File: config.mk
export PLATFORM = ihp-sg13g2
export DESIGN_NAME = gpio_port
export DESIGN_NICKNAME = d
export VERILOG_FILES = /design/src/rtl/gpio_pkg.sv /design/src/rtl/gpio_sync.sv /design/src/rtl/gpio_port.sv
export SDC_FILE = /design/constraint.sdc
export NUM_CORES = 1
export LEC_CHECK = 0
export BUFFER_PORTS_ARGS = -buffer_cell sg13g2_buf_2
export CAP_MARGIN = 20
export CORE_MARGIN = 20
export CORE_UTILIZATION = 30
export CTS_CLUSTER_DIAMETER = 100
export CTS_CLUSTER_SIZE = 5
export DETAILED_ROUTE_END_ITERATION = 16
export PLACE_DENSITY_LB_ADDON = 0.2
export REMOVE_ABC_BUFFERS = 1
export SLEW_MARGIN = 20
export SYNTH_ARGS = -nofsm -noshare
export SYNTH_HDL_FRONTEND = slang
export SYNTH_HIERARCHICAL = 1
export SYNTH_SLANG_ARGS = --single-unit
export TNS_END_PERCENT = 100
File: constraint.sdc
create_clock -name clk -period 1.5 [get_ports clk]
set_clock_uncertainty 0.1 [all_clocks]
set_input_delay 0.075 -clock clk [delete_from_list [all_inputs] [get_ports clk]]
set_output_delay 0.075 -clock clk [all_outputs]
set_load 0.05 [all_outputs]
File: src/rtl/gpio_pkg.sv
// Shared GPIO constants and debounce state type.
// Debounce logic is enabled with GPIO_DEBOUNCE_EN.
package gpio_pkg;

  localparam int GPIO_WIDTH = 32;
  localparam int GPIO_DEBOUNCE_CYCLES = 4;

  typedef enum logic {
    IDLE  = 1'b0,
    COUNT = 1'b1
  } db_state_t;

endpackage

File: src/rtl/gpio_sync.sv
// Two-flop synchronizer for the asynchronous input pins.
// Used by gpio_port.
module gpio_sync
  import gpio_pkg::*;
#(
  parameter int WIDTH = GPIO_WIDTH
) (
  input  logic             clk,
  input  logic             rst,
  input  logic [WIDTH-1:0] d,
  output logic [WIDTH-1:0] q
);

  logic [WIDTH-1:0] meta;

  always_ff @(posedge clk) begin
    if (rst) begin
      meta <= '0;
      q    <= '0;
    end else begin
      meta <= d;
      q    <= meta;
    end
  end

endmodule

File: src/rtl/gpio_port.sv
// GPIO port: registered outputs, synchronized inputs, read strobe,
// sticky change flag. Define GPIO_DEBOUNCE_EN to add input debouncing.
module gpio_port
  import gpio_pkg::*;
#(
  parameter int WIDTH = GPIO_WIDTH,
  parameter int DEBOUNCE_CYCLES = GPIO_DEBOUNCE_CYCLES
) (
  input  logic             clk,
  input  logic             rst,
  input  logic             gpio_out_en,
  input  logic             gpio_in_en,
  input  logic [WIDTH-1:0] wdata,
  output logic [WIDTH-1:0] gpio_out,
  input  logic [WIDTH-1:0] gpio_in,
  output logic [WIDTH-1:0] rdata,
  output logic             rdata_valid,
  output logic             gpio_changed
);

  logic [WIDTH-1:0] sync_in;
  logic [WIDTH-1:0] stable_in;
  logic [WIDTH-1:0] stable_prev;

  gpio_sync #(
    .WIDTH(WIDTH)
  ) u_sync (
    .clk(clk),
    .rst(rst),
    .d  (gpio_in),
    .q  (sync_in)
  );

`ifdef GPIO_DEBOUNCE_EN
  localparam int CW = $clog2(DEBOUNCE_CYCLES) + 1;
  localparam logic [CW-1:0] CNT_LAST = CW'(DEBOUNCE_CYCLES - 1);

  db_state_t        state;
  logic [CW-1:0]    cnt;
  logic [WIDTH-1:0] stable_q;
  logic [WIDTH-1:0] cand;

  // cand remembers the value being timed so a third value restarts the count
  always_ff @(posedge clk) begin
    if (rst) begin
      state    <= IDLE;
      cnt      <= '0;
      stable_q <= '0;
      cand     <= '0;
    end else begin
      unique case (state)
        IDLE: begin
          if (sync_in != stable_q) begin
            state <= COUNT;
            cnt   <= '0;
            cand  <= sync_in;
          end
        end
        COUNT: begin
          if (sync_in == stable_q) begin
            state <= IDLE;
            cnt   <= '0;
          end else if (sync_in != cand) begin
            cand <= sync_in;
            cnt  <= '0;
          end else if (cnt == CNT_LAST) begin
            stable_q <= sync_in;
            state    <= IDLE;
            cnt      <= '0;
          end else begin
            cnt <= cnt + 1'b1;
          end
        end
        default: begin
          state <= IDLE;
          cnt   <= '0;
        end
      endcase
    end
  end

  assign stable_in = stable_q;
`else
  localparam int unused_debounce = DEBOUNCE_CYCLES;

  assign stable_in = sync_in;
`endif

  // a change arriving with a read wins, so no change is lost
  always_ff @(posedge clk) begin
    if (rst) begin
      gpio_out     <= '0;
      rdata        <= '0;
      rdata_valid  <= 1'b0;
      gpio_changed <= 1'b0;
      stable_prev  <= '0;
    end else begin
      rdata_valid <= gpio_in_en;
      stable_prev <= stable_in;
      if (gpio_out_en) gpio_out <= wdata;
      if (gpio_in_en) rdata <= stable_in;
      gpio_changed <= (stable_in != stable_prev) |
                      (gpio_changed & ~gpio_in_en);
    end
  end

endmodule

Word level (Yosys, flattened, before mapping)
Index checks and enable logic that the tools add are counted.
- bits in registers: 162
- input port bits: 68
- output and inout bits: 66
- logic and storage cells: 11
- equality and inequality tests: 1
- bitwise operators: 3
- operator list (operator ; count):
    32-bit inequality test ; 1
    1-bit AND ; 1
    1-bit NOT ; 1
    1-bit OR ; 1

Depth between registers and ports, before layout
Gate-level depths: netlist of run 1.
- depth after elaboration: 3
- depth in mapped cells: 5
- depth with buffers taken out: 5

Modules after synthesis
The synthesis of run 1 kept the hierarchy.
- modules (own cells, without submodules) (module ; instances ; cells an instance ; area each (um2) ; seq. area each (um2)):
    gpio_port ; 1 ; 394 ; 7513.4 ; 4800.9
    gpio_sync ; 1 ; 136 ; 4258.4 ; 3135.3

Worst setup path before layout of run 1
OpenSTA, ideal clock, no wires.
- kind: register to register
- start: register u_sync.q[29]
- end: register gpio_changed
- library setup time: 0.126 ns
- arrival time: 0.793 ns
- data required time: 1.274 ns
- path slack: 0.481 ns
- cell stages (with the launch flop): 6
- buffers on the path: 0
- clock period less this slack: 1.019 ns
- cells stage by stage: dfrbpq_1 -> xor2_1 -> nor4_1 -> nand4_1 -> nor4_1 -> a21oi_1
- cells in the longest elaborated chain, start to end: 2
- RTL lines (item ; RTL line ; text):
    from (decl) ; gpio_sync.sv:11 ; output logic [WIDTH-1:0] q
    from (signal assigned) ; gpio_sync.sv:22 ; q <= meta;
    32-bit inequality test ; gpio_port.sv:102 ; gpio_changed <= (stable_in != stable_prev) |
    1-bit OR ; gpio_port.sv:102 ;
    to (signal assigned) ; gpio_port.sv:102 ;
    to (decl) ; gpio_port.sv:18 ; output logic gpio_changed
No other way between the ends.
A chain may end at the register's enable or synchronous reset.

Final worst setup path of run 1
- start: input port rst
- end: register gpio_out[2]
- RTL lines (item ; RTL line ; text):
    from (decl) ; gpio_port.sv:10 ; input logic rst,
    to (signal assigned) ; gpio_port.sv:100 ; if (gpio_out_en) gpio_out <= wdata;
    to (decl) ; gpio_port.sv:14 ; output logic [WIDTH-1:0] gpio_out,
No word-level cell between the ends.

==> results of run 1 <==
-- sequential cells by signal, indices dropped and copies added, names as in the netlist --
name / count
gpio_out: 32
stable_prev: 32
rdata: 32
u_sync/meta: 32
gpio_changed: 1
u_sync/q: 32
rdata_valid: 1
-- worst max-delay path, stage by stage --
cell and delay, ns:
dlygate4sd3_1 0.35, buf_2 0.15, buf_8 0.12, buf_1 0.15
buf_2 0.16, a21oi_1 0.05, dlygate4sd3_1 0.38
-- synth_stat cells --
cell / n / area [um^2]
xnor2_1: 9 / 130.6
nor3_1: 1 / 9.072
nor4_1: 6 / 65.32
nand2_1: 64 / 464.5
nand4_1: 3 / 32.66
a21oi_1: 65 / 589.7
nand3_1: 1 / 9.072
buf_16: 7 / 317.5
nor2b_1: 37 / 335.7
xor2_1: 23 / 333.8
dfrbpq_1: 162 / 7936
nand2b_1: 65 / 589.7
tiehi: 2 / 14.52
nor2b_2: 60 / 762.0
buf_1: 25 / 181.4
-- routing by layer --
layer   wire length (um)  part of all wire, %  vias up  GRT usage (%)
Metal5                 0                    0        -              0
Metal4                20                0.096        0              0
Metal3              9960                   48        6          8.807
Metal2             10900                   52     1783          11.44
Metal1                 -                    -     2576              -
-- power groups by stage --
| stage | Clock [mW] | Sequential (mW) | Combinational [mW] |
|---|---|---|---|
| finish | 4.57 | 6.08 | 0.713 |
| global placement | 0 | 6.13 | 0.581 |
| CTS | 4.68 | 6.08 | 0.717 |
| detailed placement | 0 | 6.13 | 0.579 |
| floorplan | 0 | 6.23 | 0.219 |
| global route | 4.87 | 6.09 | 0.778 |
-- layout make-up --
class	instances	area, um^2	share of cell area, %
sequential	162	7936	46.70
multi-input combinational	334	3322	19.55
timing repair buffer	274	3045	17.92
clock buffer	49	1504	8.851
tie	162	1176	6.919
clock inverter	2	10.89	0.06406
-- placed cells by master, fill, tap and decap left out --
| cell type | n |
|---|---|
| nor2b_2 | 60 |
| nand2b_1 | 65 |
| nand4_1 | 3 |
| nand2_1 | 64 |
| tiehi | 162 |
| nand3_1 | 1 |
| buf_2 | 139 |
| buf_16 | 16 |
| nor3_1 | 1 |
| inv_1 | 2 |
| buf_4 | 1 |
| nor2b_1 | 37 |
| dlygate4sd3_1 | 86 |
| a21oi_1 | 65 |
| xor2_1 | 23 |
| buf_8 | 34 |
| nor4_1 | 6 |
| dfrbpq_1 | 162 |
| xnor2_1 | 9 |
| buf_1 | 47 |
-- per-stage QoR --
| stage | power [mW] | utilization (%) | hold slack (ns) | area, um^2 |
|---|---|---|---|---|
| 3_3_place_gp | 6.710 | 36.92 | 0.1387 | 14070 |
| 5_1_grt | 11.74 | 44.57 | 0.04015 | 16990 |
| 2_1_floorplan | 6.445 | - | 0.02540 | 12430 |
| 6_report | 11.37 | 44.57 | 0.03548 | 16990 |
| 4_1_cts | 11.48 | 44.57 | 0.003757 | 16990 |
| 3_5_place_dp | 6.710 | 36.92 | 0.1384 | 14070 |
-- path summary, 6_finish.rpt --
| check | start | end | cells past startpoint |
|---|---|---|---|
| setup / recovery | rst | gpio_out[2] | 7 |
| hold / removal | gpio_out_en | gpio_out[10] | 4 |
| setup reg to reg | u_sync/q[12] | gpio_changed | 5 |
| hold reg to reg | u_sync/meta[29] | u_sync/q[29] | 1 |
-- logic make-up (layout without fill, tap and decap cells) --
group	Yosys count	in the layout	synth area share (%)
and+or+nand+nor	237	237	19.27
other	2	162	0.1233
buffers and inverters	32	325	4.239
xor gates and xnor gates	32	32	3.946
AOI/OAI and AO/OA	65	65	5.009
DFF	162	162	67.42
-- timing repair --
action | 4_1_cts | 5_1_grt
setup buffers | 0 | 0
endpoints found under the hold margin | 82 | 0
resized for setup | 0 | 0
hold buffers | 86 | 0
==> run_results.csv, run 1 <==
group,metric,value,unit
outcome,outcome,"finished, violations left",
outcome,failed_checks,"max-fanout violations",
detailed_routing,wl,20880,um
sta,rsz0062_at_grt,"false",
clock_network,clock_path_buffers,3,
power,power_frac_clock,40.2,%
sta,relSlewSlack,90.74,%
die,std_cell_rows,51,
logic_synthesis,avgSynthCellArea,22.21,um^2
clock_network,cts_buffers,49,
worst_setup_path,reg2reg_setup_slack,0.25,ns
logic_synthesis,syn_inst,530,
die,pin_count,134,
die,die_x,238.1,um
clock_network,clk_pin_slew,0.03,ns
global_route,grt_remaining_overflow,0,
logic_synthesis,syn_area,11770,um^2
sta,period_share,85.47,%
placement,dp_hpwl,15380,um
power,pwr-share-comb,6.3,%
finish,fillerInstances,2238,
detailed_routing,postRouteAntennaNets,0,
worst_setup_path,crit_type,"in2reg",
sta,drv_fanout,1,
detailed_routing,vias_per_cell,4.440,
detailed_routing,wl_per_cell,21.24,um
placement,gp_congestion,0.5712,
worst_setup_path,cp.required,1.65,ns
die,tap_cells,0,
power,power_density,668.9,nW/um^2
logic_synthesis,ys_seq_area_share,67.42,%
worst_setup_path,critPathMaxFanout,8,
logic_synthesis,ys_types,15,
clock_network,htreeDepth,5,
logic_synthesis,yosysWarnings,4,
placement,place_inst,846,
sta,tns,0,ns
worst_setup_path,start_kind,"primary input",
global_route,grt_max_degree,17,
power,power_frac_seq,53.5,%
global_route,grt_pass1_vias,4908,
clock_network,cts_root_buf,"buf_8",
sta,worst_pin_slew,0.2321,ns
run,max-cap-violations,0,
power,p_leak,1446,nW
placement,dp_worst_setup_slack,0.1658,ns
sta,period_needed,1.282,ns
sta,finalSetupViolCount,0,
placement,io_buffers,133,
power,power_switching,1.798,mW
die,fp.coreArea,38120,um^2
global_route,grt_first_pass_wirelength,32630,um
clock_network,cts_tree,"done",
detailed_routing,dr_total_vias,4365,
sta,drv_slew,0,
finish,areaGrowthSynthToFinish,44.36,%
min_path,hold_path.class,"in2reg",
worst_setup_path,cp-end-kind,"flip-flop",
die,die-area,56690,um^2
finish,final_cells,983,
clock_network,clock_latency,0.37,ns
worst_setup_path,arrival,1.43,ns
die,initial_core_util,30.88,%
sta,timing.fmax,0.7800,GHz
die,die_y,238.1,um
finish,drive_above_1_share,25.43,%
detailed_routing,drc,0,
sta,hold_viol,0,
logic_synthesis,ys_seq_elements,162,
global_route,grt_usage,5.000,%
finish,n_antenna_cell,0,
detailed_routing,drt_pre_antenna_iters,4,
clock_network,clock_sinks,162,
global_route,antenna_found_initial,0,
detailed_routing,first_iter_violations,93,
power,power.share.switching,15.82,%
sta,worst_slack,0.2180,ns
power,power.internal,9.567,mW
finish,final_nets,1051,
power,ir_drop,12280,uV
(Power assumes the default switching activity.)
==> inputs of run 2 (changes only) <==
- MAX_ROUTING_LAYER: not set -> Metal4
==> run_results.csv, run 2 (synthesized netlist as in run 1, its figures left out) <==
group,metric,value,unit
clock_network,clk_pin_slew,0.03,ns
worst_setup_path,reg2reg_setup_slack,0.25,ns
sta,period_needed,1.301,ns
clock_network,clock_path_buffers,3,
global_route,grt_pass1_vias,4956,
worst_setup_path,critPathLaunch,"rst",
sta,timing.fmax,0.7689,GHz
clock_network,cts_buffers,49,
worst_setup_path,r2r-end,"gpio_changed",
worst_setup_path,r2r-start,"u_sync/q[12]",
detailed_routing,route.metal4.wl,80,um
clock_network,htreeDepth,5,
placement,dp_hpwl,15380,um
finish,multi_input_area,3322,um^2
worst_setup_path,cp-end-kind,"flip-flop",
detailed_routing,wl_per_cell,21.21,um
global_route,grt_first_pass_wirelength,32650,um
die,die_y,238.1,um
detailed_routing,wl,20850,um
worst_setup_path,crit_type,"in2reg",
sta,period_share,86.70,%
die,pin_count,134,
finish,regArea,7936,um^2
detailed_routing,drt_pre_antenna_iters,4,
die,std_cell_rows,51,
power,power_frac_clock,40.2,%
power,ir_drop,12280,uV
sta,worst_pin_slew,0.2307,ns
clock_network,cts_root_buf,"buf_8",
detailed_routing,metal2Wirelength,10850,um
sta,hold_viol,0,
worst_setup_path,reg2reg_depth,5,
power,power_frac_seq,53.5,%
placement,io_buffers,133,
run,max-cap-violations,0,
die,tap_cells,0,
die,fp.coreArea,38120,um^2
die,initial_core_util,30.88,%
min_path,hold_path.class,"in2reg",
worst_setup_path,slowest_stage,"dlygate4sd3_1",
detailed_routing,dr_wl_metal3,9918,um
detailed_routing,drc,0,
power,power_switching,1.798,mW
finish,layout_common_cells,"162 x dfrbpq_1, 162 x tiehi, 139 x buf_2",
sta,tns,0,ns
clock_network,clock_latency,0.37,ns
worst_setup_path,worstPathCellList,"dlygate4sd3_1 -> buf_2 -> buf_8 -> buf_1 -> buf_2 -> a21oi_1 -> dlygate4sd3_1",
detailed_routing,dr_total_vias,4355,
sta,drv_slew,0,
global_route,grt_max_degree,17,
outcome,outcome,"finished, violations left",
sta,rsz0062_at_grt,"false",
die,die-area,56690,um^2
power,pwr-share-comb,6.3,%
clock_network,clock_sinks,162,
power,power.internal,9.567,mW
clock_network,cts_tree,"done",
detailed_routing,vias_per_cell,4.430,
power,power_density,668.8,nW/um^2
finish,n_antenna_cell,0,
detailed_routing,postRouteAntennaNets,0,
power,power.share.switching,15.82,%
finish,final_nets,1051,
outcome,failed_checks,"max-fanout violations",
die,die_x,238.1,um
worst_setup_path,arrival,1.45,ns
worst_setup_path,cp.required,1.64,ns
finish,areaGrowthSynthToFinish,44.36,%
placement,gp_congestion,0.7150,
worst_setup_path,start_kind,"primary input",
sta,relSlewSlack,90.80,%
global_route,antenna_found_initial,0,
detailed_routing,first_iter_violations,77,
finish,fillerInstances,2238,
worst_setup_path,max_stage_delay,0.38,ns
worst_setup_path,critPathMaxFanout,8,
power,fin_total_pwr,11.37,mW
sta,drv_fanout,1,
sta,finalSetupViolCount,0,
global_route,grt_remaining_overflow,0,
global_route,grt_usage,6.926,%
power,p_leak,1446,nW
finish,drive_above_1_share,25.43,%
worst_setup_path,endpoint,"gpio_out[2]",
run 2: cell counts in the layout (fill, tap and decap cells not counted):
Identical to the previous run, type by type.
run 2: worst min-delay path by stage:
stage	slack (ns)	cells past startpoint	startpoint	endpoint
3_3_place_gp	0.14	2	gpio_in[0]	u_sync/meta[0]
5_1_grt	0.04	4	gpio_out_en	gpio_out[7]
6_report	0.04	4	gpio_out_en	gpio_out[7]
3_5_place_dp	0.14	2	gpio_in[0]	u_sync/meta[0]
2_1_floorplan	0.03	1	rst	u_sync/meta[10]
4_1_cts	0.004	4	gpio_out_en	gpio_out[10]
run 2: layout make-up:
| class | count | area share (%) |
|---|---|---|
| repair buffers | 274 | 17.92 |
| clock inverters | 2 | 0.06406 |
| multi-input cells | 334 | 19.55 |
| clock buffers | 49 | 8.851 |
| flip-flops and latches | 162 | 46.70 |
| tie cells | 162 | 6.919 |
run 2: power by group through the flow:
stage                     Sequential (mW)  Combinational, mW  Clock (mW)
final                                6.08              0.714        4.57
after global routing                 6.09              0.778        4.87
after CTS                            6.08              0.717        4.68
after detailed placement             6.13              0.579           0
after global placement               6.13              0.581           0
after floorplan                      6.23              0.219           0
run 2: stage by stage:
step	cell area (um^2)	hold slack (ns)	util (%)	setup WS (ns)	cells
detailed placement	14070	0.1384	36.92	0.1658	846
CTS	16990	0.003757	44.57	0.1737	983
finish	16990	0.03814	44.57	0.1995	983
global placement	14070	0.1387	36.92	0.2289	846
floorplan	12430	0.02540	-	0.4817	658
global route	16990	0.03908	44.57	0.1115	983
run 2: worst max-delay path: cells and delay by family:
kind                   cells  cell delay [ns]
AO/OA/AOI/OAI              1             0.05
buffers and inverters      6             1.31
run 2: metal layers:
layer / share of wire [%] / global-route usage (%)
Metal2: 52 / 11.43
Metal4: 0.38 / 0
Metal3: 48 / 8.818
Metal5: 0 / -
run 2: repair_timing:
| action | in CTS | in global routing |
|---|---|---|
| resized for setup | 0 | 0 |
| hold buffers | 86 | 0 |
| setup buffers | 0 | 0 |
| hold endpoints to repair | 82 | 0 |
==> inputs of run 3 (changes only) <==
- ABC_AREA: not set -> 1
==> run_results.csv, run 3 <==
group,metric,value,unit
outcome,outcome,"finished, violations left",
outcome,failed_checks,"max-fanout violations",
placement,place_inst,927,
die,tap_cells,0,
logic_synthesis,synthFlopType,"dfrbpq_1",
logic_synthesis,synth_top_cell_by_area,"dfrbpq_1",
finish,multi_input_area,2789,um^2
power,ir_drop,9275,uV
detailed_routing,wl,21480,um
die,initial_core_util,30.72,%
sta,hold_ws,0.08692,ns
global_route,grt_pass1_vias,5128,
clock_network,clock_sinks,162,
clock_network,cts_setup_buffers,0,
worst_setup_path,r2r-start,"u_sync/q[20]",
worst_setup_path,arrival,1.53,ns
sta,relSlewSlack,89.30,%
worst_setup_path,cp.required,1.65,ns
global_route,antenna_found_initial,0,
die,die_x,240.7,um
detailed_routing,postRouteAntennaNets,0,
sta,period_needed,1.382,ns
sta,tns,0,ns
clock_network,cts_resized,0,
logic_synthesis,ys_seq_area_share,65.67,%
die,pin_count,134,
sta,hold_viol,0,
logic_synthesis,yosysWarnings,4,
worst_setup_path,max_stage_delay,0.38,ns
die,fp.coreArea,39340,um^2
finish,final_cells,1058,
logic_synthesis,ys_types,22,
placement,io_buffers,133,
worst_setup_path,crit_family,"buffers and inverters",
finish,n_antenna_cell,0,
worst_setup_path,cp-end-kind,"flip-flop",
clock_network,cts_tree,"done",
finish,drive_above_1_share,24.01,%
detailed_routing,drt_pre_antenna_iters,4,
clock_network,htreeDepth,5,
detailed_routing,wl_per_cell,20.30,um
detailed_routing,first_iter_violations,86,
clock_network,cts_root_buf,"buf_8",
worst_setup_path,crit_type,"in2reg",
sta,drv_slew,0,
power,power_density,675.4,nW/um^2
logic_synthesis,yosysMostFrequentCell,"dfrbpq_1",
detailed_routing,vias_per_cell,4.337,
logic_synthesis,avgSynthCellArea,19.68,um^2
global_route,grt_usage,7.054,%
detailed_routing,drc,0,
finish,regArea,7936,um^2
finish,layout_common_cells,"162 x dfrbpq_1, 162 x tiehi, 138 x buf_2",
worst_setup_path,slowest_stage,"dlygate4sd3_1",
sta,drv_fanout,1,
logic_synthesis,synth_top_area_share,65.67,%
die,die-area,57940,um^2
min_path,hold_path.class,"in2reg",
clock_network,cts_buffers,49,
sta,rsz0062_at_grt,"false",
global_route,grt_remaining_overflow,0,
power,fin_total_pwr,11.50,mW
worst_setup_path,worstPathCellList,"dlygate4sd3_1 -> buf_2 -> inv_4 -> buf_1 -> buf_1 -> o21ai_1 -> a21oi_1 -> dlygate4sd3_1",
global_route,grt_first_pass_wirelength,33810,um
finish,fin_util,43.29,%
sta,period_share,92.14,%
finish,final_nets,1126,
clock_network,clock_path_buffers,3,
worst_setup_path,start_kind,"primary input",
global_route,grt_max_degree,17,
sta,worst_pin_slew,0.2684,ns
logic_synthesis,synth_top_cells_by_area,"dfrbpq_1 66%, inv_1 5.8%, nor2_2 5.6%",
die,die_y,240.7,um
run,max-cap-violations,0,
logic_synthesis,ys_seq_elements,162,
worst_setup_path,worst-path-buf-inv,6,
sta,finalSetupViolCount,0,
clock_network,clock_latency,0.37,ns
placement,gp_congestion,0.6892,
clock_network,clk_pin_slew,0.02,ns
worst_setup_path,critPathLaunch,"rst",
logic_synthesis,yosys-top-cells-count,"162 x dfrbpq_1, 128 x inv_1, 67 x o21ai_1",
logic_synthesis,syn_inst,614,
min_path,hold_start,"gpio_out_en",
logic_synthesis,syn_area,12090,um^2
sta,timing.fmax,0.7236,GHz
die,std_cell_rows,52,
power,p_leak,1503,nW
finish,fillerInstances,2396,
finish,areaGrowthSynthToFinish,40.91,%
detailed_routing,dr_total_vias,4589,
worst_setup_path,critPathMaxFanout,8,
placement,dp_hpwl,15560,um
run 3: cell count changes in the layout (fill, tap and decap cells not counted), moves of 6 or more:
| cell | previous run | this run |
|---|---|---|
| inv_1 | 2 | 130 |
| o21ai_1 | 0 | 67 |
| nand2b_1 | 65 | 0 |
| nor2_2 | 0 | 62 |
| nor2b_2 | 60 | 0 |
| nand2_1 | 64 | 12 |
| nor2_1 | 0 | 44 |
| nor2b_1 | 37 | 3 |
| xor2_1 | 23 | 7 |
| xnor2_1 | 9 | 21 |
| dlygate4sd3_1 | 86 | 80 |
| nor4_1 | 6 | 0 |
run 3: logic make-up after synthesis:
| family | Yosys count | share of synthesized area (%) |
|---|---|---|
| buffers and inverters | 162 | 11.14 |
| AO/OA/AOI/OAI | 132 | 9.953 |
| flip-flops | 162 | 65.67 |
| XOR/XNOR | 28 | 3.363 |
| AND/OR/NAND/NOR | 128 | 9.758 |
| other | 2 | 0.1201 |
run 3: worst reg2reg max path, delay by kind of cell, from the launching register on:
kind	cells	stage delay, ns
simple gates	4	0.39
xor+xnor	1	0.10
compound gates	1	0.06
flops	1	0.19
run 3: stage by stage:
stage,worst slack [ns],cell area [um^2]
6_report,0.1180,17030
5_1_grt,0.06108,17030
4_1_cts,0.1294,17030
3_5_place_dp,0.4456,14210
3_3_place_gp,0.4679,14210
2_1_floorplan,0.6243,12620
run 3: path summary, 6_finish.rpt:
| kind | to | slack, ns | depth (start not counted) |
|---|---|---|---|
| worst max-delay path | gpio_out[6] | 0.12 | 8 |
| worst min-delay path | gpio_out[31] | 0.09 | 4 |
| worst max register to register | gpio_changed | 0.54 | 6 |
| worst min register to register | u_sync/q[31] | 0.15 | 2 |
run 3: where the power goes:
group / internal, mW / total (mW) / switching [mW]
registers: 6.07 / 6.13 / 0.0595
clock network: 3.16 / 4.57 / 1.41
logic: 0.325 / 0.800 / 0.474
run 3: layer usage:
metal / GRT usage [%] / up-vias / routed length [um]
Metal5: - / - / 0
Metal4: 0 / 0 / 31
Metal3: 8.942 / 12 / 10490
Metal2: 11.70 / 1842 / 10960
Metal1: - / 2735 / -
run 3: layout make-up:
type | instances | area share (%)
flip-flops and latches | 162 | 46.60
repair buffers | 264 | 16.98
multi-input cells | 288 | 16.38
clock buffers | 49 | 8.832
tie cells | 162 | 6.904
inverters | 131 | 4.240
clock inverters | 2 | 0.06392
run 3: repair_timing:
action                                  in CTS  in global routing
endpoints found under the setup margin       0                  0
hold buffers                                80                  0
endpoints found under the hold margin       81                  0
